This design was run with modified .lib files in place of the original ASAP7 PDK's. Gate delays, capacitances and power were changed (see the excerpt below), so these are not the results of the original ASAP7. The PDK's .lef, .gds and wire RC files are unchanged.

===== src/rtl/quad_encoder_counter.sv =====
// Quadrature encoder detent counter.
// Tracks the two debounced phases (a, b) of a rotary encoder, counts
// completed detents into an unsigned WIDTH-bit value, and emits one-cycle
// pulses for CW detents, CCW detents and illegal (both-phase) transitions.
// Build option: define ENCODER_WRAP_EN for modulo arithmetic on value;
// leave it undefined for saturating arithmetic.
module quad_encoder_counter #(
    parameter int WIDTH     = 8,
    parameter int STEP      = 1,
    parameter int DETENT_TR = 4,
    parameter int INIT      = 0
) (
    input  logic             clk,
    input  logic             reset,
    input  logic             a,
    input  logic             b,
    input  logic             load,
    input  logic [WIDTH-1:0] load_value,
    output logic [WIDTH-1:0] value,
    output logic             up_pulse,
    output logic             down_pulse,
    output logic             err_pulse
);

    // Phase state encodings equal the sampled {a,b} pair.
    typedef enum logic [1:0] {
        S00 = 2'b00,
        S01 = 2'b01,
        S11 = 2'b11,
        S10 = 2'b10
    } phase_t;

    // Four bits of signed accumulator comfortably hold -4..+4.
    localparam logic signed [3:0] ACC_POS = 4'(DETENT_TR);
    localparam logic signed [3:0] ACC_NEG = -ACC_POS;
    localparam logic [WIDTH-1:0]  INIT_V  = WIDTH'(INIT);

    phase_t            state;
    phase_t            state_next;
    logic signed [3:0] acc;
    logic signed [3:0] acc_next;
    logic signed [3:0] acc_inc;
    logic signed [3:0] acc_dec;
    logic [WIDTH-1:0]  value_next;
    logic [WIDTH-1:0]  value_up;
    logic [WIDTH-1:0]  value_down;
    logic              up_next;
    logic              down_next;
    logic              err_next;
    logic [1:0]        phase_in;
    logic              cw_step;
    logic              ccw_step;
    logic              illegal_step;

    assign phase_in = {a, b};
    assign acc_inc  = acc + 4'sd1;
    assign acc_dec  = acc - 4'sd1;

`ifdef ENCODER_WRAP_EN
    localparam logic [WIDTH-1:0] STEP_W = WIDTH'(STEP);

    // Modulo arithmetic: the carry/borrow simply falls off the top.
    always_comb begin
        value_up   = value + STEP_W;
        value_down = value - STEP_W;
    end
`else
    localparam logic [WIDTH:0] STEP_X = (WIDTH+1)'(STEP);
    logic [WIDTH:0] sum_x;
    logic [WIDTH:0] diff_x;

    // Saturating arithmetic: the extra top bit flags overflow or underflow.
    always_comb begin
        sum_x      = {1'b0, value} + STEP_X;
        diff_x     = {1'b0, value} - STEP_X;
        value_up   = sum_x[WIDTH]  ? {WIDTH{1'b1}} : sum_x[WIDTH-1:0];
        value_down = diff_x[WIDTH] ? {WIDTH{1'b0}} : diff_x[WIDTH-1:0];
    end
`endif

    // Classify the move from the last sampled phase pair to the current one.
    always_comb begin
        cw_step  = 1'b0;
        ccw_step = 1'b0;
        unique case (state)
            S00: begin
                cw_step  = (phase_in == 2'b01);
                ccw_step = (phase_in == 2'b10);
            end
            S01: begin
                cw_step  = (phase_in == 2'b11);
                ccw_step = (phase_in == 2'b00);
            end
            S11: begin
                cw_step  = (phase_in == 2'b10);
                ccw_step = (phase_in == 2'b01);
            end
            S10: begin
                cw_step  = (phase_in == 2'b00);
                ccw_step = (phase_in == 2'b11);
            end
            default: ;
        endcase
        illegal_step = (phase_in == ~state);
    end

    // Next phase state, accumulator, value and pulses; load overrides value.
    always_comb begin
        state_next = phase_t'(phase_in);
        acc_next   = acc;
        value_next = value;
        up_next    = 1'b0;
        down_next  = 1'b0;
        err_next   = 1'b0;

        if (illegal_step) begin
            err_next = 1'b1;
            acc_next = 4'sd0;
        end else if (cw_step) begin
            if (acc_inc == ACC_POS) begin
                up_next    = 1'b1;
                value_next = value_up;
                acc_next   = 4'sd0;
            end else begin
                acc_next = acc_inc;
            end
        end else if (ccw_step) begin
            if (acc_dec == ACC_NEG) begin
                down_next  = 1'b1;
                value_next = value_down;
                acc_next   = 4'sd0;
            end else begin
                acc_next = acc_dec;
            end
        end

        if (load) begin
            value_next = load_value;
            acc_next   = 4'sd0;
        end
    end

    // State register; reset adopts the live phases so it never counts.
    always_ff @(posedge clk) begin
        if (reset) begin
            state      <= phase_t'(phase_in);
            acc        <= 4'sd0;
            value      <= INIT_V;
            up_pulse   <= 1'b0;
            down_pulse <= 1'b0;
            err_pulse  <= 1'b0;
        end else begin
            state      <= state_next;
            acc        <= acc_next;
            value      <= value_next;
            up_pulse   <= up_next;
            down_pulse <= down_next;
            err_pulse  <= err_next;
        end
    end

endmodule


===== config.mk =====
export PLATFORM = asap7
export DESIGN_NAME = quad_encoder_counter
export DESIGN_NICKNAME = d
export VERILOG_FILES = /design/src/rtl/quad_encoder_counter.sv
export SDC_FILE = /design/constraint.sdc
export NUM_CORES = 1
export LEC_CHECK = 0
export BC_NLDM_LIB_FILES = /design/modified/asap7sc7p5t_AO_RVT_FF_nldm_211120.lib /design/modified/asap7sc7p5t_INVBUF_RVT_FF_nldm_220122.lib /design/modified/asap7sc7p5t_OA_RVT_FF_nldm_211120.lib /design/modified/asap7sc7p5t_SIMPLE_RVT_FF_nldm_211120.lib /design/modified/asap7sc7p5t_SEQ_RVT_FF_nldm_220123.lib
export BUFFER_PORTS_ARGS = -buffer_cell BUFx2_ASAP7_75t_R
export CAP_MARGIN = 10
export CORE_MARGIN = 0.5
export CORE_UTILIZATION = 61
export CORNER = BC
export CTS_CLUSTER_DIAMETER = 5
export DETAILED_ROUTE_END_ITERATION = 10
export PLACE_DENSITY = 0.86
export SETUP_SLACK_MARGIN = 10.0
export SYNTH_ARGS = -nofsm -noshare
export SYNTH_HDL_FRONTEND = slang
export SYNTH_SLANG_ARGS = --single-unit

===== constraint.sdc =====
# times in ps, capacitances in fF
create_clock -name clk -period 400 [get_ports clk]
set_input_delay 60 -clock clk [delete_from_list [all_inputs] [get_ports clk]]
set_output_delay 60 -clock clk [all_outputs]
set_load 2 [all_outputs]

===== asap7_excerpts/config.mk =====
# From asap7/config.mk (excerpt)
# A value set with ?= is a default, which the design's own settings replace.
export DONT_USE_CELLS          = *x1p*_ASAP7* *xp*_ASAP7*
export DONT_USE_CELLS          += SDF* ICG*
export IO_PLACER_H             ?= M4
export IO_PLACER_V             ?= M5
export PLACE_DENSITY ?= 0.60
export MIN_ROUTING_LAYER       ?= M2
export MIN_CLK_ROUTING_LAYER   ?= M4
export MAX_ROUTING_LAYER       ?= M7

===== asap7_excerpts/tech.lef =====
# From asap7/lef/asap7_tech_1x_201209.lef (excerpt)
LAYER M2
  TYPE ROUTING ;
  DIRECTION HORIZONTAL ;
  WIDTH 0.018 ;
  PITCH 0.045 0.036 ;
END M2
LAYER M3
  TYPE ROUTING ;
  DIRECTION VERTICAL ;
  PITCH 0.036 ;
  WIDTH 0.018 ;
END M3
LAYER M4
  TYPE ROUTING ;
  DIRECTION HORIZONTAL ;
  PITCH 0.048 ;
  WIDTH 0.024 ;
END M4
LAYER M5
  TYPE ROUTING ;
  DIRECTION VERTICAL ;
  PITCH 0.048 ;
  WIDTH 0.024 ;
END M5
LAYER M6
  TYPE ROUTING ;
  DIRECTION HORIZONTAL ;
  PITCH 0.064 ;
  WIDTH 0.032 ;
END M6
LAYER M7
  TYPE ROUTING ;
  DIRECTION VERTICAL ;
  PITCH 0.064 ;
  WIDTH 0.032 ;
  TYPE ROUTING ;
  DIRECTION VERTICAL ;
END M7
# From asap7/lef/asap7sc7p5t_28_R_1x_220121a.lef (excerpt)
SITE asap7sc7p5t
  CLASS CORE ;
  SIZE 0.054 BY 0.270 ;
END asap7sc7p5t

===== asap7_excerpts/setRC.tcl =====
# From asap7/setRC.tcl (excerpt)
# kohm/um and fF/um, for estimates until the routed wires are extracted.
set_layer_rc -layer M2 -resistance 4.62311E-02 -capacitance 1.84542E-01
set_layer_rc -layer M3 -resistance 3.63251E-02 -capacitance 1.53955E-01
set_layer_rc -layer M4 -resistance 2.03083E-02 -capacitance 1.89434E-01
set_layer_rc -layer M5 -resistance 1.93005E-02 -capacitance 1.71593E-01
set_layer_rc -layer M6 -resistance 1.18619E-02 -capacitance 1.76146E-01
set_layer_rc -layer M7 -resistance 1.25311E-02 -capacitance 1.47030E-01
set_wire_rc -signal -resistance 3.23151E-02 -capacitance 1.73323E-01
set_wire_rc -clock -resistance 5.13971E-02 -capacitance 1.44549E-01

===== asap7_excerpts/modified/cells.lib =====
/* modified .lib: these are not the original PDK's values */
/* An excerpt, not the whole library; the values are the modified ones that the flow read. Cells:
   for some kinds of gate, the type with the most total area after synthesis of run 1. It also
   covers part of the worst setup path after synthesis of run 1. Delay tables are given for some
   arcs of that path, cut to the rows and columns near its slews and loads. Where several tables fit
   an arc's edges, the slowest sets its delay; tables that set no delay on this path are left out.
   Further tables are examples, with their first few index points only. All files have the units and
   conditions of the first. Other cells, attributes and tables are omitted. */
/* /design/modified/asap7sc7p5t_AO_RVT_FF_nldm_211120.lib (modified) */
library (asap7sc7p5t_AO_RVT_FF_nldm_211120) {
  delay_model : table_lookup;
  capacitive_load_unit (1,ff);
  leakage_power_unit : "1pW";
  time_unit : "1ps";
  voltage_unit : "1V";
  nom_voltage : 0.77;
  lu_table_template (delay_template_7x7_x1) {
    variable_1 : input_net_transition;
    variable_2 : total_output_net_capacitance;
  }
  cell (AO21x1_ASAP7_75t_R) {
    area : 0.08748;
    leakage_power () {
      value : 68.8927;
    }
    pin (Y) {
      direction : output;
      function : "(A1 * A2) + (B)";
      max_capacitance : 46.08;
      timing () {
        related_pin : "A1";
        timing_sense : positive_unate;
        timing_type : combinational;
        cell_rise (delay_template_7x7_x1) {
          index_1 ("5, 10");
          index_2 ("0.72, 1.44");
          values ( \
            "7.26024, 8.5996", \
            "7.7772, 9.11875" \
          );
        }
      }
    }
    pin (A1) {
      direction : input;
      capacitance : 0.620008;
    }
    pin (A2) {
      direction : input;
      capacitance : 0.634173;
    }
    pin (B) {
      direction : input;
      capacitance : 0.634463;
    }
  }
}
/* /design/modified/asap7sc7p5t_INVBUF_RVT_FF_nldm_220122.lib (modified) */
library (asap7sc7p5t_INVBUF_RVT_FF_nldm_211120) {
  lu_table_template (delay_template_7x7_x1) {
    variable_1 : input_net_transition;
    variable_2 : total_output_net_capacitance;
  }
  cell (BUFx2_ASAP7_75t_R) {
    area : 0.0729;
    leakage_power () {
      value : 79.1505;
    }
    pin (Y) {
      direction : output;
      function : "A";
      max_capacitance : 92.16;
      timing () {
        related_pin : "A";
        timing_sense : positive_unate;
        timing_type : combinational;
        cell_rise (delay_template_7x7_x1) {
          index_1 ("5, 10, 20");
          index_2 ("1.44, 2.88, 5.76");
          values ( \
            "9.49642, 11.2079, 14.2427", \
            "10.6375, 12.3446, 15.3813", \
            "12.6597, 14.3561, 17.3851" \
          );
        }
      }
    }
    pin (A) {
      direction : input;
      capacitance : 0.600124;
    }
  }
  cell (INVx1_ASAP7_75t_R) {
    area : 0.04374;
    leakage_power () {
      value : 20.222;
    }
    pin (Y) {
      direction : output;
      function : "!A";
      max_capacitance : 46.08;
      timing () {
        related_pin : "A";
        timing_sense : negative_unate;
        timing_type : combinational;
        cell_rise (delay_template_7x7_x1) {
          index_1 ("5, 10, 20");
          index_2 ("0.72, 1.44, 2.88");
          values ( \
            "5.19954, 7.1766, 11.048", \
            "6.6792, 8.86013, 12.7141", \
            "8.7732, 11.6701, 16.235" \
          );
        }
      }
    }
    pin (A) {
      direction : input;
      capacitance : 0.793111;
    }
  }
}
/* /design/modified/asap7sc7p5t_OA_RVT_FF_nldm_211120.lib (modified) */
library (asap7sc7p5t_OA_RVT_FF_nldm_211120) {
  lu_table_template (delay_template_7x7_x1) {
    variable_1 : input_net_transition;
    variable_2 : total_output_net_capacitance;
  }
  cell (OA211x2_ASAP7_75t_R) {
    area : 0.11664;
    leakage_power () {
      value : 63.7246;
    }
    pin (Y) {
      direction : output;
      function : "(A1 * B * C) + (A2 * B * C)";
      max_capacitance : 92.16;
    }
    pin (A1) {
      direction : input;
      capacitance : 0.487049;
    }
    pin (A2) {
      direction : input;
      capacitance : 0.513377;
    }
    pin (B) {
      direction : input;
      capacitance : 0.393315;
    }
    pin (C) {
      direction : input;
      capacitance : 0.402535;
    }
  }
  cell (OAI21x1_ASAP7_75t_R) {
    area : 0.11664;
    pin (Y) {
      direction : output;
      function : "(!A1 * !A2) + (!B)";
      max_capacitance : 46.08;
      timing () {
        related_pin : "A2";
        timing_sense : negative_unate;
        timing_type : combinational;
        cell_rise (delay_template_7x7_x1) {
          index_1 ("5, 10, 20");
          index_2 ("0.72, 1.44");
          values ( \
            "5.03084, 6.27026", \
            "5.80598, 7.06299", \
            "7.01072, 8.44655" \
          );
        }
      }
    }
    pin (A1) {
      direction : input;
      capacitance : 1.11529;
    }
    pin (A2) {
      direction : input;
      capacitance : 0.971028;
    }
    pin (B) {
      direction : input;
      capacitance : 1.241;
    }
  }
}
/* /design/modified/asap7sc7p5t_SIMPLE_RVT_FF_nldm_211120.lib (modified) */
library (asap7sc7p5t_SIMPLE_RVT_FF_nldm_250407) {
  lu_table_template (delay_template_7x7) {
    variable_1 : input_net_transition;
    variable_2 : total_output_net_capacitance;
  }
  power_lut_template (power_template_7x7) {
    variable_1 : input_transition_time;
    variable_2 : total_output_net_capacitance;
  }
  cell (AND3x1_ASAP7_75t_R) {
    area : 0.08748;
    cell_leakage_power : 60.6134;
    leakage_power () {
      value : 60.6134;
    }
    pin (Y) {
      direction : output;
      function : "(A * B * C)";
      max_capacitance : 46.08;
    }
    pin (A) {
      direction : input;
      capacitance : 0.601056;
    }
    pin (B) {
      direction : input;
      capacitance : 0.563451;
    }
    pin (C) {
      direction : input;
      capacitance : 0.593784;
    }
  }
  cell (AND3x2_ASAP7_75t_R) {
    area : 0.10206;
    pin (Y) {
      direction : output;
      function : "(A * B * C)";
      max_capacitance : 92.16;
      timing () {
        related_pin : "B";
        timing_sense : positive_unate;
        timing_type : combinational;
        cell_fall (delay_template_7x7) {
          index_1 ("10, 20, 40");
          index_2 ("2.88, 5.76");
          values ( \
            "16.038, 19.6565", \
            "19.0849, 22.7192", \
            "23.5188, 27.2391" \
          );
        }
      }
    }
    pin (A) {
      direction : input;
      capacitance : 0.601796;
    }
    pin (B) {
      direction : input;
      capacitance : 0.563348;
    }
    pin (C) {
      direction : input;
      capacitance : 0.593877;
    }
  }
  cell (NAND2x1_ASAP7_75t_R) {
    area : 0.08748;
    cell_leakage_power : 58.4182;
    leakage_power () {
      value : 58.4182;
    }
    pin (Y) {
      direction : output;
      function : "(!A) + (!B)";
      max_capacitance : 46.08;
      timing () {
        related_pin : "A";
        timing_sense : negative_unate;
        timing_type : combinational;
        cell_rise (delay_template_7x7) {
          index_1 ("5, 10, 20");
          index_2 ("0.72, 1.44, 2.88");
          values ( \
            "5.50601, 6.92761, 9.691", \
            "6.66973, 8.09982, 10.882", \
            "8.72895, 10.4305, 13.3224" \
          );
        }
      }
    }
    pin (A) {
      direction : input;
      capacitance : 1.24083;
    }
    pin (B) {
      direction : input;
      capacitance : 1.24263;
    }
  }
  cell (NOR2x1_ASAP7_75t_R) {
    area : 0.08748;
    cell_leakage_power : 26.6063;
    leakage_power () {
      value : 26.6063;
    }
    pin (Y) {
      direction : output;
      function : "(!A * !B)";
      max_capacitance : 46.08;
      timing () {
        related_pin : "A";
        timing_sense : negative_unate;
        timing_type : combinational;
        cell_rise (delay_template_7x7) {
          index_1 ("5, 10");
          index_2 ("0.72, 1.44, 2.88");
          values ( \
            "7.82545, 10.0042, 14.2655", \
            "9.23107, 11.4793, 15.762" \
          );
        }
      }
      internal_power () {
        related_pin : "B";
        rise_power (power_template_7x7) {
          index_1 ("5, 10");
          index_2 ("0.72, 1.44, 2.88");
          values ( \
            "0.728471, 0.745306, 0.758846", \
            "0.709754, 0.723715, 0.742114" \
          );
        }
      }
    }
    pin (A) {
      direction : input;
      capacitance : 1.39448;
    }
    pin (B) {
      direction : input;
      capacitance : 1.41336;
    }
  }
  cell (OR3x1_ASAP7_75t_R) {
    area : 0.08748;
    pin (Y) {
      direction : output;
      function : "(A) + (B) + (C)";
      max_capacitance : 46.08;
      timing () {
        related_pin : "B";
        timing_sense : positive_unate;
        timing_type : combinational;
        cell_fall (delay_template_7x7) {
          index_1 ("10, 20, 40");
          index_2 ("0.72, 1.44, 2.88");
          values ( \
            "20.883, 23.5176, 27.8983", \
            "23.149, 25.7814, 30.1715", \
            "26.7671, 29.4861, 34.02" \
          );
        }
      }
    }
    pin (A) {
      direction : input;
      capacitance : 0.83673;
    }
    pin (B) {
      direction : input;
      capacitance : 0.784879;
    }
    pin (C) {
      direction : input;
      capacitance : 0.827223;
    }
  }
  cell (OR4x1_ASAP7_75t_R) {
    area : 0.10206;
    cell_leakage_power : 45.7544;
    leakage_power () {
      value : 45.7544;
    }
    pin (Y) {
      direction : output;
      function : "(A) + (B) + (C) + (D)";
      max_capacitance : 46.08;
    }
    pin (A) {
      direction : input;
      capacitance : 0.84087;
    }
    pin (B) {
      direction : input;
      capacitance : 0.785466;
    }
    pin (C) {
      direction : input;
      capacitance : 0.783788;
    }
    pin (D) {
      direction : input;
      capacitance : 0.806967;
    }
  }
  cell (OR5x2_ASAP7_75t_R) {
    area : 0.13122;
    pin (Y) {
      direction : output;
      function : "(A) + (B) + (C) + (D) + (E)";
      max_capacitance : 92.16;
      timing () {
        related_pin : "D";
        timing_sense : positive_unate;
        timing_type : combinational;
        cell_fall (delay_template_7x7) {
          index_1 ("10, 20");
          index_2 ("2.88, 5.76");
          values ( \
            "44.0863, 49.9788", \
            "45.779, 51.6761" \
          );
        }
      }
    }
    pin (A) {
      direction : input;
      capacitance : 0.726097;
    }
    pin (B) {
      direction : input;
      capacitance : 0.668855;
    }
    pin (C) {
      direction : input;
      capacitance : 0.666309;
    }
    pin (D) {
      direction : input;
      capacitance : 0.66615;
    }
    pin (E) {
      direction : input;
      capacitance : 0.719876;
    }
  }
  cell (XNOR2x2_ASAP7_75t_R) {
    area : 0.16038;
    cell_leakage_power : 138.929;
    leakage_power () {
      value : 138.929;
    }
    pin (Y) {
      direction : output;
      function : "(A * B) + (!A * !B)";
      max_capacitance : 92.16;
      timing () {
        related_pin : "B";
        timing_sense : negative_unate;
        timing_type : combinational;
        when : "!A";
        cell_fall (delay_template_7x7) {
          index_1 ("5, 10, 20");
          index_2 ("2.88, 5.76, 11.52");
          values ( \
            "29.8702, 34.5463, 42.6804", \
            "31.1847, 35.8601, 43.9891", \
            "33.2874, 37.9734, 46.1127" \
          );
        }
      }
      internal_power () {
        related_pin : "B";
        rise_power (power_template_7x7) {
          index_1 ("5, 10, 20");
          index_2 ("1.44, 2.88, 5.76");
          values ( \
            "1.16595, 1.18435, 1.19996", \
            "1.15481, 1.17211, 1.18868", \
            "1.14806, 1.1657, 1.18243" \
          );
        }
      }
    }
    pin (A) {
      direction : input;
      capacitance : 1.0606;
    }
    pin (B) {
      direction : input;
      capacitance : 0.994053;
    }
  }
}
/* /design/modified/asap7sc7p5t_SEQ_RVT_FF_nldm_220123.lib (modified) */
library (asap7sc7p5t_SEQ_RVT_FF_nldm_220123) {
  lu_table_template (delay_template_7x7) {
    variable_1 : input_net_transition;
    variable_2 : total_output_net_capacitance;
  }
  power_lut_template (passive_power_template_7x1) {
    variable_1 : input_transition_time;
  }
  cell (DFFHQNx1_ASAP7_75t_R) {
    area : 0.2916;
    leakage_power () {
      value : 153.712;
    }
    pin (QN) {
      direction : output;
      function : "IQN";
      max_capacitance : 46.08;
      timing () {
        related_pin : "CLK";
        timing_sense : non_unate;
        timing_type : rising_edge;
        cell_rise (delay_template_7x7) {
          index_1 ("5, 10, 20");
          index_2 ("0.72, 1.44");
          values ( \
            "31.3921, 34.4902", \
            "32.8549, 35.9159", \
            "35.2393, 38.3392" \
          );
        }
      }
    }
    pin (CLK) {
      direction : input;
      capacitance : 0.464589;
      internal_power () {
        when : "(!D * !QN)";
        fall_power (passive_power_template_7x1) {
          index_1 ("5, 10, 20");
          values ( \
            "0.540154, 0.535794, 0.531913" \
          );
        }
      }
    }
    pin (D) {
      direction : input;
      capacitance : 0.553001;
    }
    ff (IQN,IQNN) {
      clocked_on : "CLK";
      next_state : "!D";
    }
  }
}

# results with the modified .lib
Word level (Yosys, flattened, before mapping)
Cells that the tools add are included.

operators by class
  reductions and logical operators = 9
  bitwise operators = 3
  add/sub/neg operators = 4
  muxes and demuxes = 17
  equal/unequal tests = 11

operators by type and width
  kind                 number
  $mux 8               8
  $mux 4               4
  $add 8x1->9 const B  1
  $sub 8x1->9 const B  1
  $eq 2x2->1 const B   4
  $pmux 1 s4           2
  $reduce_bool 3->1    2
  $reduce_or 3->1      2
  $add 4x2->4 const B  1
  $eq 2x1->1 const B   2
  $eq 4x3->1 const B   1
  $eq 4x4->1 const B   1
  $logic_not 2->1      2
  $reduce_and 4->1     1
  $reduce_or 4->1      1
  $sub 4x2->4 const B  1
  $mux 1               3
  $ne 3x2->1 const B   1
  $eq 2x2->1           1
  $ne 2x2->1 const B   1
  $not 1->1            2
  $not 2->2            1
  $reduce_bool 2->1    1

storage, ports and cells
  flip-flop bits (word level) = 17
  input bits = 13
  output and inout bits = 11
  logic and storage cells = 50

Longest topological paths before layout
Gate-level depths: netlist of run 1.

  depth after elaboration = 7
  mapped depth = 6

Least setup slack after synthesis of run 1
No wires, ideal clock.

  kind = input to register
  from = input b
  to = register value[6]
  setup slack = 197.0 ps
  data arrival time = 189.0 ps
  required time = 385.9 ps
  library setup time = 14.1 ps
  stages = 5
  cells stage by stage = XNOR2x2 > OR5x2 > AND3x2 > OR3x1 > OAI21x1

between the ends
  word-level cells in the longest chain between the ends = 5

RTL lines
  what                                      RTL line  source
  from (decl)                               16        input logic b,
  $eq 2x2->1, or another cell as far along  88, 95
  $pmux 1 s4                                85        unique case (state)
  $mux 8                                    119       end else if (cw_step) begin
  $mux 8                                    116       if (illegal_step) begin
  $mux 8                                    137       if (load) begin
  to (signal assigned)                      155       value <= value_next;
  to (decl)                                 19        output logic [WIDTH-1:0] value,

Parallel ways exist; a longest one is shown, timed or not. The select of a mux whose other input is x is not followed.
A chain may end at the register's enable or synchronous reset.

Final worst setup path of run 1
  from = register acc[0]
  to = register value[6]

between the ends
  word-level cells in the longest chain between the ends = 4

RTL lines
  what                                                                     RTL line  source
  from (decl)                                                              40        logic signed [3:0] acc;
  from (signal assigned)                                                   154       acc <= acc_next;
  $add 4x2->4 / $sub 4x2->4 (equally long branches)                        56, 57
  $eq 4x4->1 / $eq 4x3->1 (equally long branches)                          120, 128
  $ne 3x2->1 (no source line) / $reduce_bool 3->1 (equally long branches)  --
  $reduce_and 4->1 (no source line) *                                      --

Every way passes the cells marked *; elsewhere a longest branch is shown, timed or not.

Cells and area after synthesis of run 1, for the excerpt's cell types
instances and area
  cell              number  area of all instances (um^2)
  DFFHQNx1          17      4.957
  XNOR2x2           8       1.283
  NOR2x1            14      1.225
  OA211x2           8       0.933
  INVx1             19      0.831
  BUFx2             10      0.729
  OR4x1             7       0.714
  AND3x1            8       0.700
  AO21x1            8       0.700
  NAND2x1           8       0.700
  OR3x1             6       0.525
  OAI21x1           3       0.350
  OR5x2             2       0.262
  AND3x2            1       0.102
  other types (21)  49      5.992
  total             168     20.004

Worst setup path after synthesis of run 1, arc by arc
No wires, ideal clock.

start of the path
  kind = input to register
  input arrival = 60.0 ps

arc by arc
  cell     arc      edge in and out  input transition (ps)  fanout  load (fF)  cell delay (ps)  arrival at the output (ps)
  XNOR2x2  B to Y   rise to fall     0.0                    4       3.07       28.9             88.9
  OR5x2    D to Y   fall to fall     14.1                   5       5.09       49.3             138.2
  AND3x2   B to Y   fall to fall     24.6                   7       4.75       22.5             160.6
  OR3x1    B to Y   fall to fall     14.5                   1       0.97       22.8             183.5
  OAI21x1  A2 to Y  fall to rise     10.1                   1       0.55       5.5              189.0

at the end point
  data arrival time = 189.0 ps
  required time = 385.9 ps
  setup slack = 197.0 ps

# results with the modified .lib
==> reports/summary.md, run 1 <==
The run finished with clean final reports. The critical path starts at acc[0]. Once layout is done, the placed cells without fillers occupy 22.2 um2. The type of the tightest min-delay check was in -> reg. Walking the worst path, the cells encountered are OR2x2, OR5x2, AND3x2, OR3x1, OAI21x1. In this design, the stage delay of the slowest critical-path cell is 60 ps. The number of buffers inserted by port buffering is 23, and the mean instance size in the synthesized netlist is 0.119 um2.

STA classifies the critical path startpoint as a register. The via count of the first global-routing pass is 1421. Routability-driven placement finished with a final weighted congestion of 0.500. Once the floorplan was initialized, standard cells occupied 62.2% of the core. The static leakage was 0.0113 uW.

The first-pass GRT wire length was 629 um; the number of buffers inserted for hold repair after clock tree synthesis was 0. The routed design uses 42 um of M4 wire. After filler insertion, the fill cell instance count of the layout stands at 173. Pin placement for this block handled 24 I/O pins.

The global routing's busiest layer is M2. The count of yosys warnings during synthesis is 1. The count of inserted antenna diode cells was 0; the placeable core region was 32.1 um2. The transition at the pin with the smallest max-transition slack is 69.2 ps, and the unique cell type count in the Yosys netlist is 35. The maximum clock insertion buffer count is 2. The cell count of the worst hold path works out to 1. The logs give 4 for the iteration count of the initial detailed-routing pass and 78.4% for the headroom to the max-slew limit. The worst path setup slack after routing was 202 ps; the maximum fanout along the worst path was 11. Setup repair after global routing left no endpoint under its margin.

The tools report the critical hold path startpoint as b. In the layout the commonest cells are BUFx2 (27), INVx1 (19), DFFHQNx1 (17), NOR2x1 (14). Synthesis handed over a netlist of 168 instances. The global-route usage over all layers was 11.0%.

The M2 track utilization from global routing is 27.8%. The overflow left after global routing was 0. The worst-case IR drop observed on VDD is 4250 uV.

For the worst-skew pair, the clock arrives at the later sink with an insertion delay of 24 ps. The final net count is 196. The most common cell after layout, fill and taps aside was BUFx2. Data on the critical path arrives at its endpoint at 215 ps. Once placement finished, the instance area stood at 21.9 um2.

CTS saw 17 sinks. The maximum clock skew at final layout was 1.31 ps. TritonCTS built the clock tree.

The run gives 0 as the final number of setup-violating endpoints. The critical path class was reg -> reg. The power density over the cells was 7690 nW/um2; the y dimension of the die was 6.73 um. The worst path required time was 417 ps. The cell count of the worst reg-to-reg path came out at 5. Max-cap violations in this run came to 0.

Of the cells placed in the final design, the portion with a size suffix greater than 1 is 40.7%. The M3 usage came out at 21.3%. The number of clock buffers added by TritonCTS is 3. For this run, the register share of the synthesized area comes to 24.8%. Cells fill 69.0% of the core in the end. The logs give 0 for the post-CTS setup repair buffer count and 0 for the count of antenna-violating nets left after detailed routing.

For this run, design rule violations remaining after detail routing come to 0. Pin count of the biggest net entering global routing: 15. The detailed placement HPWL is 272 um.

The run gives 0 ps as the final setup TNS. The post-synthesis net count was 181; the area of the mapped netlist was 20.0 um2. Global routing used 2.72% of the available M4 tracks.

The tree is rooted in a BUFx2. The final critical-path required period is 198 ps. Summing over every cut layer, the via total after detailed routing is 1579. The kind of capture point of the worst setup path is a register. The post-route clock period utilization is 49.5%, and the M3 wirelength from detailed routing is 178 um. After floorplanning, the core was divided into 21 placement rows.

The maximum clock frequency was 5050 MHz; the number of DRC markers in iteration 0 was 27. The area overhead of the layout relative to synthesis works out to 10.9%. The tools report the deepest level of the CTS H-tree as 1.

The launch instance of the worst register-to-register path was acc[0]. The detailed router put a total of 135 um of wire on M2. The total wirelength of the detailed-routed design is 363 um, and the flip-flop and latch count after synthesis is 17. The tools report the number of hold-slack violations in the final timing report as 0. The die outline width came out at 6.73 um.

The slowest library cell on the worst path is DFFHQNx1. The clock-pin slew of the registers on the worst-case setup and hold paths was 16 ps. Via-per-instance ratio: 7.05. The run gives 0 as the number of slew-limit violations in the final report. The die covers 45.2 um2.

Worst slack at placement: 177 ps. The post-CTS resize count was 0; the average wire per standard cell was 1.62 um.
[synth_stat cells (all sizes together)]
library cell  number  area, um2
AO221              3      0.437
AO222              1      0.175
OR3                6      0.525
AOI211             3      0.525
OA21               8      0.816
AOI21              2      0.233
AO21               8      0.700
NAND2              8      0.700
AND3               9      0.802
AND5               2      0.233
NAND3              1      0.160
XOR2               4      0.642
OR2                4      0.350
DFFHQN            17       4.96
BUF               13       1.01
OAI21              3      0.350
AO32               4      0.510
OA211              8      0.933
AND4               2      0.204
AOI221             1      0.204
OA222              1      0.175
AND2               6      0.583
OR5                4      0.496
NOR2              14       1.22
OR4                7      0.714
INV               20      0.889
XNOR2              9       1.46
[critical path, delay by kind of cell (launching register included)]
kind             cells  cell delay (ps)
AO/OA/AOI/OAI        1                6
AND/OR/NAND/NOR      4              124
flip-flops           1               60
[area by class of cell]
class / count / area [um2] / area share (%)
Multi-Input combinational cell: 118 / 13.2 / 59.3
Sequential cell: 17 / 4.96 / 22.3
Timing Repair Buffer: 23 / 1.68 / 7.56
Tap cell: 42 / 1.22 / 5.52
Inverter: 20 / 0.889 / 4.01
Clock buffer: 4 / 0.292 / 1.31
[state kept, by name, summed over array words and instances (netlist names)]
signal	flops
state	2
err_pulse	1
acc	4
up_pulse	1
down_pulse	1
value	8
[cells by family (layout without fill, tap and decap cells)]
| group | count (synthesis) | after routing | synth area share (%) |
|---|---|---|---|
| DFF | 17 | 17 | 24.8 |
| AOI/OAI and AO/OA | 42 | 42 | 25.3 |
| buffers and inverters | 33 | 47 | 9.48 |
| xor gates and xnor gates | 13 | 13 | 10.5 |
| and+or+nand+nor | 63 | 63 | 30.0 |
[per-stage QoR]
step | total power (uW) | std cells | hold WS (ps)
finish | 171 | 224 | 36.0
global route | 176 | 224 | 35.0
CTS | 171 | 224 | 36.2
detailed placement | 134 | 220 | 43.4
global placement | 134 | 220 | 44.2
floorplan | 126 | 168 | 41.1
[report_power, final]
group,internal [uW],leakage [uW],switching [uW]
logic,37.6,0.00832,32.8
clock network,18.2,0.000158,19.5
registers,51.7,0.00280,11.1
[path summary, 6_finish.rpt]
| kind | to | slack (ps) |
|---|---|---|
| min | state[0] | 36 |
| max | value[6] | 202 |
| max reg2reg | value[6] | 202 |
| min reg2reg | acc[3] | 45 |
[metal layers]
layer / share of wire [%] / vias to the layer above
M5: 1.9 / 0
M6: 0 / 0
M2: 37 / 803
M1: - / 624
M3: 49 / 136
M7: 0 / -
M4: 12 / 16
Note: power is estimated with default switching activity, not from simulation.
==> run 2, diff against run 1 <==
--- a/config.mk
+++ b/config.mk
@@ -9,11 +9,11 @@
 export BUFFER_PORTS_ARGS = -buffer_cell BUFx2_ASAP7_75t_R
 export CAP_MARGIN = 10
 export CORE_MARGIN = 0.5
-export CORE_UTILIZATION = 61
+export CORE_UTILIZATION = 57
 export CORNER = BC
 export CTS_CLUSTER_DIAMETER = 5
 export DETAILED_ROUTE_END_ITERATION = 10
-export PLACE_DENSITY = 0.86
+export PLACE_DENSITY = 0.81
 export SETUP_SLACK_MARGIN = 10.0
 export SYNTH_ARGS = -nofsm -noshare
 export SYNTH_HDL_FRONTEND = slang
==> constraint.sdc (replaced) <==
# times in ps, capacitances in fF
create_clock -name clk -period 190 [get_ports clk]
set_input_delay 28.5 -clock clk [delete_from_list [all_inputs] [get_ports clk]]
set_output_delay 28.5 -clock clk [all_outputs]
set_load 2 [all_outputs]
# results with the modified .lib
==> run 2 against run 1 <==
Effect of this change:
- final cell count rose by 9.8%
- wire length rose by 18%
- register-to-register slack got worse by 190 ps
- count of clock-buffer cells in the layout did not move
- clock skew rose by 0.63 ps
- sequential power rose by 86%
- critical path type unchanged
==> reports/summary.md, run 2 (synthesis results as in run 1) <==
The flow ran to the end, and the final reports show no timing, DRC or antenna violations. The number of sinks on the clock net came out at 17 (unchanged). The run gives 13.4 um2 (+1.8%) as the multi-input logic area. The tools report the area enclosed by the die boundary as 47.9 um2 (+6.0%).

The proportion of layout cells with a drive suffix above 1 was 48.0% (+7.4 points). Average wire per standard cell: 1.74 um (+7.1%). The via-per-instance ratio is 7.10 (+0.69%), and the post-route clock period utilization is 92.7% (+43 points). The run gives 1 (unchanged) as the deepest level of the CTS H-tree. TritonCTS built the clock tree.

The tools report the total area of sequential cells as 4.97 um2 (+0.29%). The maximum clock insertion buffer count is 2 (unchanged). Number of fill cells: 174 (+0.58%). The run gives 0 ps (unchanged) as the final setup TNS.

Final critical-path required period: 176 ps (-21.8 ps). The tools report the worst supply voltage drop on vdd as 11200 uV (+160%). Starting density of the core: 60.5% (-1.7 points).

Critical path class: reg -> reg. The placeable core region is 33.1 um2 (+2.9%), and the worst path setup slack after routing is 13.8 ps (-188 ps). For this design, the slowest cell found on the critical path is OR5x2. In this run the most critical hold path is launched from b. The run gives 5680 MHz (+12%) as the maximum clock frequency. In this design, the critical path's most frequently occurring cell is BUFx3. The run gives 4 (unchanged) as the iteration count of the initial detailed-routing pass. Clock insertion delay at the later pin of the skew report: 24 ps (about the same). Walking the worst path, the cells encountered are BUFx3, XOR2x2, OR5x2, BUFx3, BUFx3, AOI221x1, AO222x2, AND2x4. The number of hold-slack violations in the final timing report came out at 0 (unchanged).

The run gives 1746 (+11%) as the detailed-route via count. For the number of slew-limit violations in the final report, the log shows 0 (unchanged). The number of buffers inserted by port buffering is 23 (unchanged).

The count of non-filler cells in the finished layout is 246 (+9.8%), and the number of flip-flops under the largest register name is 8 (unchanged). value holds more flip-flops than any other register. The run gives 8.63 ps (-168 ps) as the worst slack at placement. The final net count is 218 (+11%). The tools report the maximum clock skew at final layout as 1.94 ps (+0.631 ps). CTS placed an instance of BUFx2 at the clock tree root. Detailed placement HPWL: 317 um (+17%).

The hold slack was 3.86 ps (-32.1 ps). The count of antenna-violating nets left after detailed routing was 0 (unchanged); the total wirelength of the detailed-routed design was 427 um (+18%). The power density over the cells came out at 17400 nW/um2 (+130%). For the pin count of the biggest net entering global routing, the log shows 15 (unchanged).

The area overhead of the layout relative to synthesis works out to 22.6%. The number of cell rows was 21 (unchanged). The worst stage delay on the critical path came out at 40 ps (-19 ps). The tools report the count of boundary I/O pins as 24 (unchanged). The global-route usage over all layers was 11.0% (+0.023 points); the remaining routing DRC violations was 0 (unchanged). The clock-pin slew of the registers on the worst-case setup and hold paths came out at 16 ps (about the same).

The run gives 237 (+7.7%) as the post-placement cell count. Transition at the pin with the smallest max-transition slack: 51.4 ps (-17.8 ps). Leaving out fill and tap cells, the most frequent cell in the layout is BUFx2. The y dimension of the die came out at 6.92 um (+2.9%). The number of DRC markers in iteration 0 was 54 (+100%); the maximum fanout along the worst path was 3 (-8).

First-pass GRT wire length: 682 um (+8.4%). The static leakage was 0.0139 uW (+23%). Leaving out fill and tap cells, the most frequent cells in the layout are BUFx2 (26), BUFx3 (22), INVx1 (19), DFFHQNx1 (16), NOR2x1 (14).

Final number of setup-violating endpoints: 0 (unchanged). Via count of the first global-routing pass: 1593 (+12%). The launch instance of the worst register-to-register path was state[1]. For the headroom to the max-slew limit, the log shows 83.9% (+5.6 points).

The run gives 195 ps (-21 ps) as the data arrival time of the critical path. For the count of max-cap constraint violations, the log shows 0 (unchanged). Kind of capture point of the worst setup path: a register. The launching element of the worst setup path is state[1]. For the weighted congestion at the end of routability-driven global placement, the log shows 0.475 (-4.9%). For the count of inserted antenna diode cells, the log shows 0 (unchanged). The largest registers in the layout are value x8, acc x4, state x2. The die outline width is 6.92 um (+2.9%), and the overflow left after global routing is 0 (unchanged). STA classifies the critical path startpoint as a register. Setup repair after global routing left no endpoint under its margin. The tools report the number of buffers inserted during clock tree synthesis as 3 (unchanged). The type of the tightest min-delay check is in -> reg.

The run gives 208 ps (-209 ps) as the worst path required time.
[run 2: cell types whose count changed in the layout (fill, tap and decap cells not counted), sizes merged]
| cell | delta |
|---|---|
| BUF | +22 |
[run 2: repair_timing]
item                       4_1_cts  5_1_grt
setup endpoints to repair        0        1
setup buffers                    0        5
hold buffers                     0        0
resized for setup                0        3
[run 2: where the power goes]
group | switching [uW] | internal, uW
combinational | 90.4 | 98.1
sequential | 8.26 | 109
clock | 44.1 | 76.7
total | 143 | 284
[run 2: area by class of cell]
type                    count  area share [%]
repair buffers             45            14.7
clock buffers               4            1.84
flip-flops and latches     17            20.3
multi-input cells         118            54.6
well taps                  42            4.99
inverters                  20            3.63
[run 2: routing by layer]
layer | part of all wire, % | wire length (um) | GRT usage [%]
M2 | 31 | 134 | 22.4
M3 | 56 | 238 | 25.2
M4 | 9.8 | 42 | 2.25
M5 | 2.8 | 12 | 3.51
M6 | 0 | 0 | 0
M7 | 0 | 0 | 0
[run 2: through the flow]
stage / power [uW] / cell area [um2] / utilization (%)
floorplan: 266 / 20.0 / -
global placement: 301 / 23.4 / 70.7
detailed placement: 303 / 23.4 / 70.7
CTS: 422 / 23.8 / 72.1
global route: 438 / 24.5 / 74.2
finish: 426 / 24.5 / 74.2
[run 2: worst paths after layout]
check	slack (ps)	end	depth (start not counted)
max	14	value[0]	8
min	4	state[0]	1
max reg2reg	14	value[0]	8
min reg2reg	44	acc[3]	2
[run 2: worst max-delay path: cells and delay by family (launching register included)]
family / cells / cell delay (ps)
AO/OA/AOI/OAI: 2 / 19
flip-flops: 1 / 40
buffers and inverters: 3 / 37
XOR/XNOR: 1 / 22
AND/OR/NAND/NOR: 2 / 52
==> run 3, diff against run 2 <==
--- a/config.mk
+++ b/config.mk
@@ -9,11 +9,11 @@
 export BUFFER_PORTS_ARGS = -buffer_cell BUFx2_ASAP7_75t_R
 export CAP_MARGIN = 10
 export CORE_MARGIN = 0.5
-export CORE_UTILIZATION = 57
+export CORE_UTILIZATION = 61
 export CORNER = BC
 export CTS_CLUSTER_DIAMETER = 5
 export DETAILED_ROUTE_END_ITERATION = 10
-export PLACE_DENSITY = 0.81
+export PLACE_DENSITY = 0.86
 export SETUP_SLACK_MARGIN = 10.0
 export SYNTH_ARGS = -nofsm -noshare
 export SYNTH_HDL_FRONTEND = slang
==> constraint.sdc (replaced) <==
# times in ps, capacitances in fF
create_clock -name clk -period 212 [get_ports clk]
set_input_delay 31.8 -clock clk [delete_from_list [all_inputs] [get_ports clk]]
set_output_delay 31.8 -clock clk [all_outputs]
set_load 2 [all_outputs]
# results with the modified .lib
==> run 3 against run 2 <==
Effect of this change:
- final cell count decreased by 4.9%
- maximum frequency decreased by 7.5%
- count of clock-buffer cells in the layout unchanged
- largest power group unchanged
- first-iteration DRC count down 70%
- combinational power down 17%
- non-clock buffer count shrank 12
- design area decreased by 5.9%
- highest routed layer unchanged
==> reports/summary.md, run 3 (synthesis results as in run 1) <==
The tightest min-delay check is of the in -> reg type. The proportion of layout cells with a drive suffix above 1 was 43.8% (-4.3 points). Buffer and inverter count on the worst path: 0 (-3). Overflow left after global routing: 0 (unchanged). Total area of sequential cells: 4.96 um2 (-0.29%). Number of fill cells: 171 (-1.7%). The final critical-path required period is 191 ps (+14.4 ps). The number of flip-flops under the largest register name is 8 (unchanged). The logs give 1566 (-1.7%) for the via count of the first global-routing pass and 3 (unchanged) for the number of buffers inserted during clock tree synthesis. The logs give 230 ps (+22 ps) for the worst path required time and 45.2 um2 (-5.6%) for the area enclosed by the die boundary. Setup repair after global routing left no endpoint under its margin. The via-per-instance ratio was 7.22 (+1.7%); the weighted congestion at the end of routability-driven global placement was 0.500 (+5.3%). The maximum fanout along the worst path is 7 (+4), and the starting density of the core is 62.2% (+1.7 points). The headroom to the max-slew limit was 84.2% (+0.23 points).

The register with the highest flop count was value. The number of buffers inserted for hold repair after clock tree synthesis was 0 (unchanged). The total power consumption of the routed design was 336 uW (-21%). Die outline width: 6.73 um (-2.9%). The transition at the pin with the smallest max-transition slack was 50.7 ps (-0.750 ps); the final number of setup-violating endpoints was 0 (unchanged). Placeable core region: 32.1 um2 (-2.8%). The deepest level of the CTS H-tree is 1 (unchanged), and the maximum clock insertion buffer count is 2 (unchanged).

STA classifies the critical path endpoint as a register. The average wire per standard cell was 1.70 um (-2.3%); the post-layout utilization of the core was 71.7% (-2.4 points). For the total wirelength of the detailed-routed design, the log shows 397 um (-7.0%). The worst hold path begins at b. From synthesis to final layout, the design area changed by 15.3%.

The worst register-to-register path begins at state[1]. The post-placement cell count is 230 (-3.0%), and the worst supply voltage drop on vdd is 7630 uV (-32%). The cell count of the worst hold path is 1 (unchanged). The y dimension of the die works out to 6.73 um (-2.9%). The kind of start point of the critical path is a register. CTS placed an instance of BUFx2 at the clock tree root.

For the final setup TNS, the log shows 0 ps (unchanged). The iteration count of the initial detailed-routing pass is 4 (unchanged), and the final net count is 206 (-5.5%). The number of hold-slack violations in the final timing report was 0 (unchanged). For the count of inserted antenna diode cells, the log shows 0 (unchanged). The run finished with clean final reports.

The setup slack on the worst flop-to-flop path was 21 ps (+8 ps). The tools report the detailed placement HPWL as 304 um (-4.3%). For the post-CTS setup repair buffer count, the log shows 0 (unchanged). The run gives 5250 MHz (-7.5%) as the maximum clock frequency. For the maximum clock skew at final layout, the log shows 1.99 ps (+0.0551 ps).

The library cell used most frequently in the layout, excluding fill and tap cells, is BUFx2. Remaining routing DRC violations: 0 (unchanged). The tools report the number of slew-limit violations in the final report as 0 (unchanged).

The logs give 13.2 um2 (-1.7%) for the multi-input logic area and 209 ps (+14 ps) for the data arrival time of the critical path. The detailed-route via count was 1689 (-3.3%). The clock-pin slew of the registers on the worst-case setup and hold paths was 15 ps (about the same); the clock insertion delay at the later pin of the skew report was 24 ps (about the same). The tools report the number of cell rows as 21 (unchanged). TritonCTS built the clock tree.

The worst stage delay on the critical path is 50 ps (+10 ps), and the power density over the cells is 14600 nW/um2 (-16%). Walking the worst path, the cells encountered are XNOR2x2, OR5x2, AND3x2, OR3x1, OAI21x1. The count of antenna-violating nets left after detailed routing was 0 (unchanged).

The run gives 0 (unchanged) as the post-CTS resize count. The slowest stage of the critical path is the OR5x2 cell. In the layout the commonest cells are BUFx2 (27), INVx1 (19), DFFHQNx1 (17), NOR2x1 (14), BUFx3 (10). The cell count of the worst reg-to-reg path is 5 (-3). Pin count of the biggest net entering global routing: 15 (unchanged). In the final layout, the registers with the most flip-flops are value x8, acc x4, state x2. For the static leakage, the log shows 0.0123 uW (-12%).

The count of non-filler cells in the finished layout was 234 (-4.9%). For hold timing, the worst endpoint is state[0]. The count of max-cap constraint violations is 0 (unchanged), and the post-route clock period utilization is 89.9% (-2.9 points). The critical path's top delay family was simple AND/OR/NAND/NOR gates. In this run the critical register-to-register path is captured at value[6]. The critical path in this run is classified as reg -> reg. The global-route usage over all layers was 11.6% (+0.61 points); the number of buffers inserted by port buffering was 23 (unchanged). The run gives 16 (-70%) as the number of DRC markers in iteration 0.

The first-pass GRT wire length is 656 um (-3.8%), and the number of sinks on the clock net is 17 (unchanged). Count of boundary I/O pins: 24 (unchanged).
-- run 3: worst register-to-register path, delay by kind of cell, from the launching register on --
kind	cells	stage delay [ps]
AND/OR/NAND/NOR	3	100
flip-flops	1	43
XOR/XNOR	1	36
AO/OA/AOI/OAI	1	6
-- run 3: stage by stage --
stage	area [um2]	setup WS, ps	hold slack, ps
floorplan	20.0	23.7	23.2
global placement	22.8	19.7	34.5
global route	23.1	18.5	6.88
finish	23.1	21.5	7.96
detailed placement	22.8	17.6	34.9
CTS	23.1	22.3	8.11
-- run 3: metal layers --
layer  GRT usage (%)  up-vias  routed length, um
M1                 -      644                  -
M2              25.2      863                126
M3              25.3      163                207
M4              3.21       19                 54
M5              2.70        0                  8
M6                 0        0                  0
M7                 0        -                  0
-- run 3: worst max-delay path by stage --
stage / startpoint / cells past startpoint / end / slack (ps)
detailed placement: b / 6 / value[6] / 18
floorplan: state[1] / 5 / value[6] / 24
global placement: b / 6 / value[6] / 20
finish: state[1] / 5 / value[6] / 21
global route: state[1] / 5 / value[6] / 19
CTS: state[1] / 5 / value[6] / 22
-- run 3: power by group --
part           switching, uW  leakage [uW]  internal (uW)
combinational           76.5       0.00931           81.0
sequential              9.78       0.00280           97.5
clock                   37.3      0.000158           34.2
total                    124        0.0123            213
-- run 3: final cells by class --
| class | count | share of cell area [%] |
|---|---|---|
| clock buffer | 4 | 1.26 |
| inverter | 20 | 3.86 |
| multi-input combinational | 118 | 57.0 |
| sequential | 17 | 21.5 |
| tap | 42 | 5.31 |
| timing repair buffer | 33 | 11.1 |
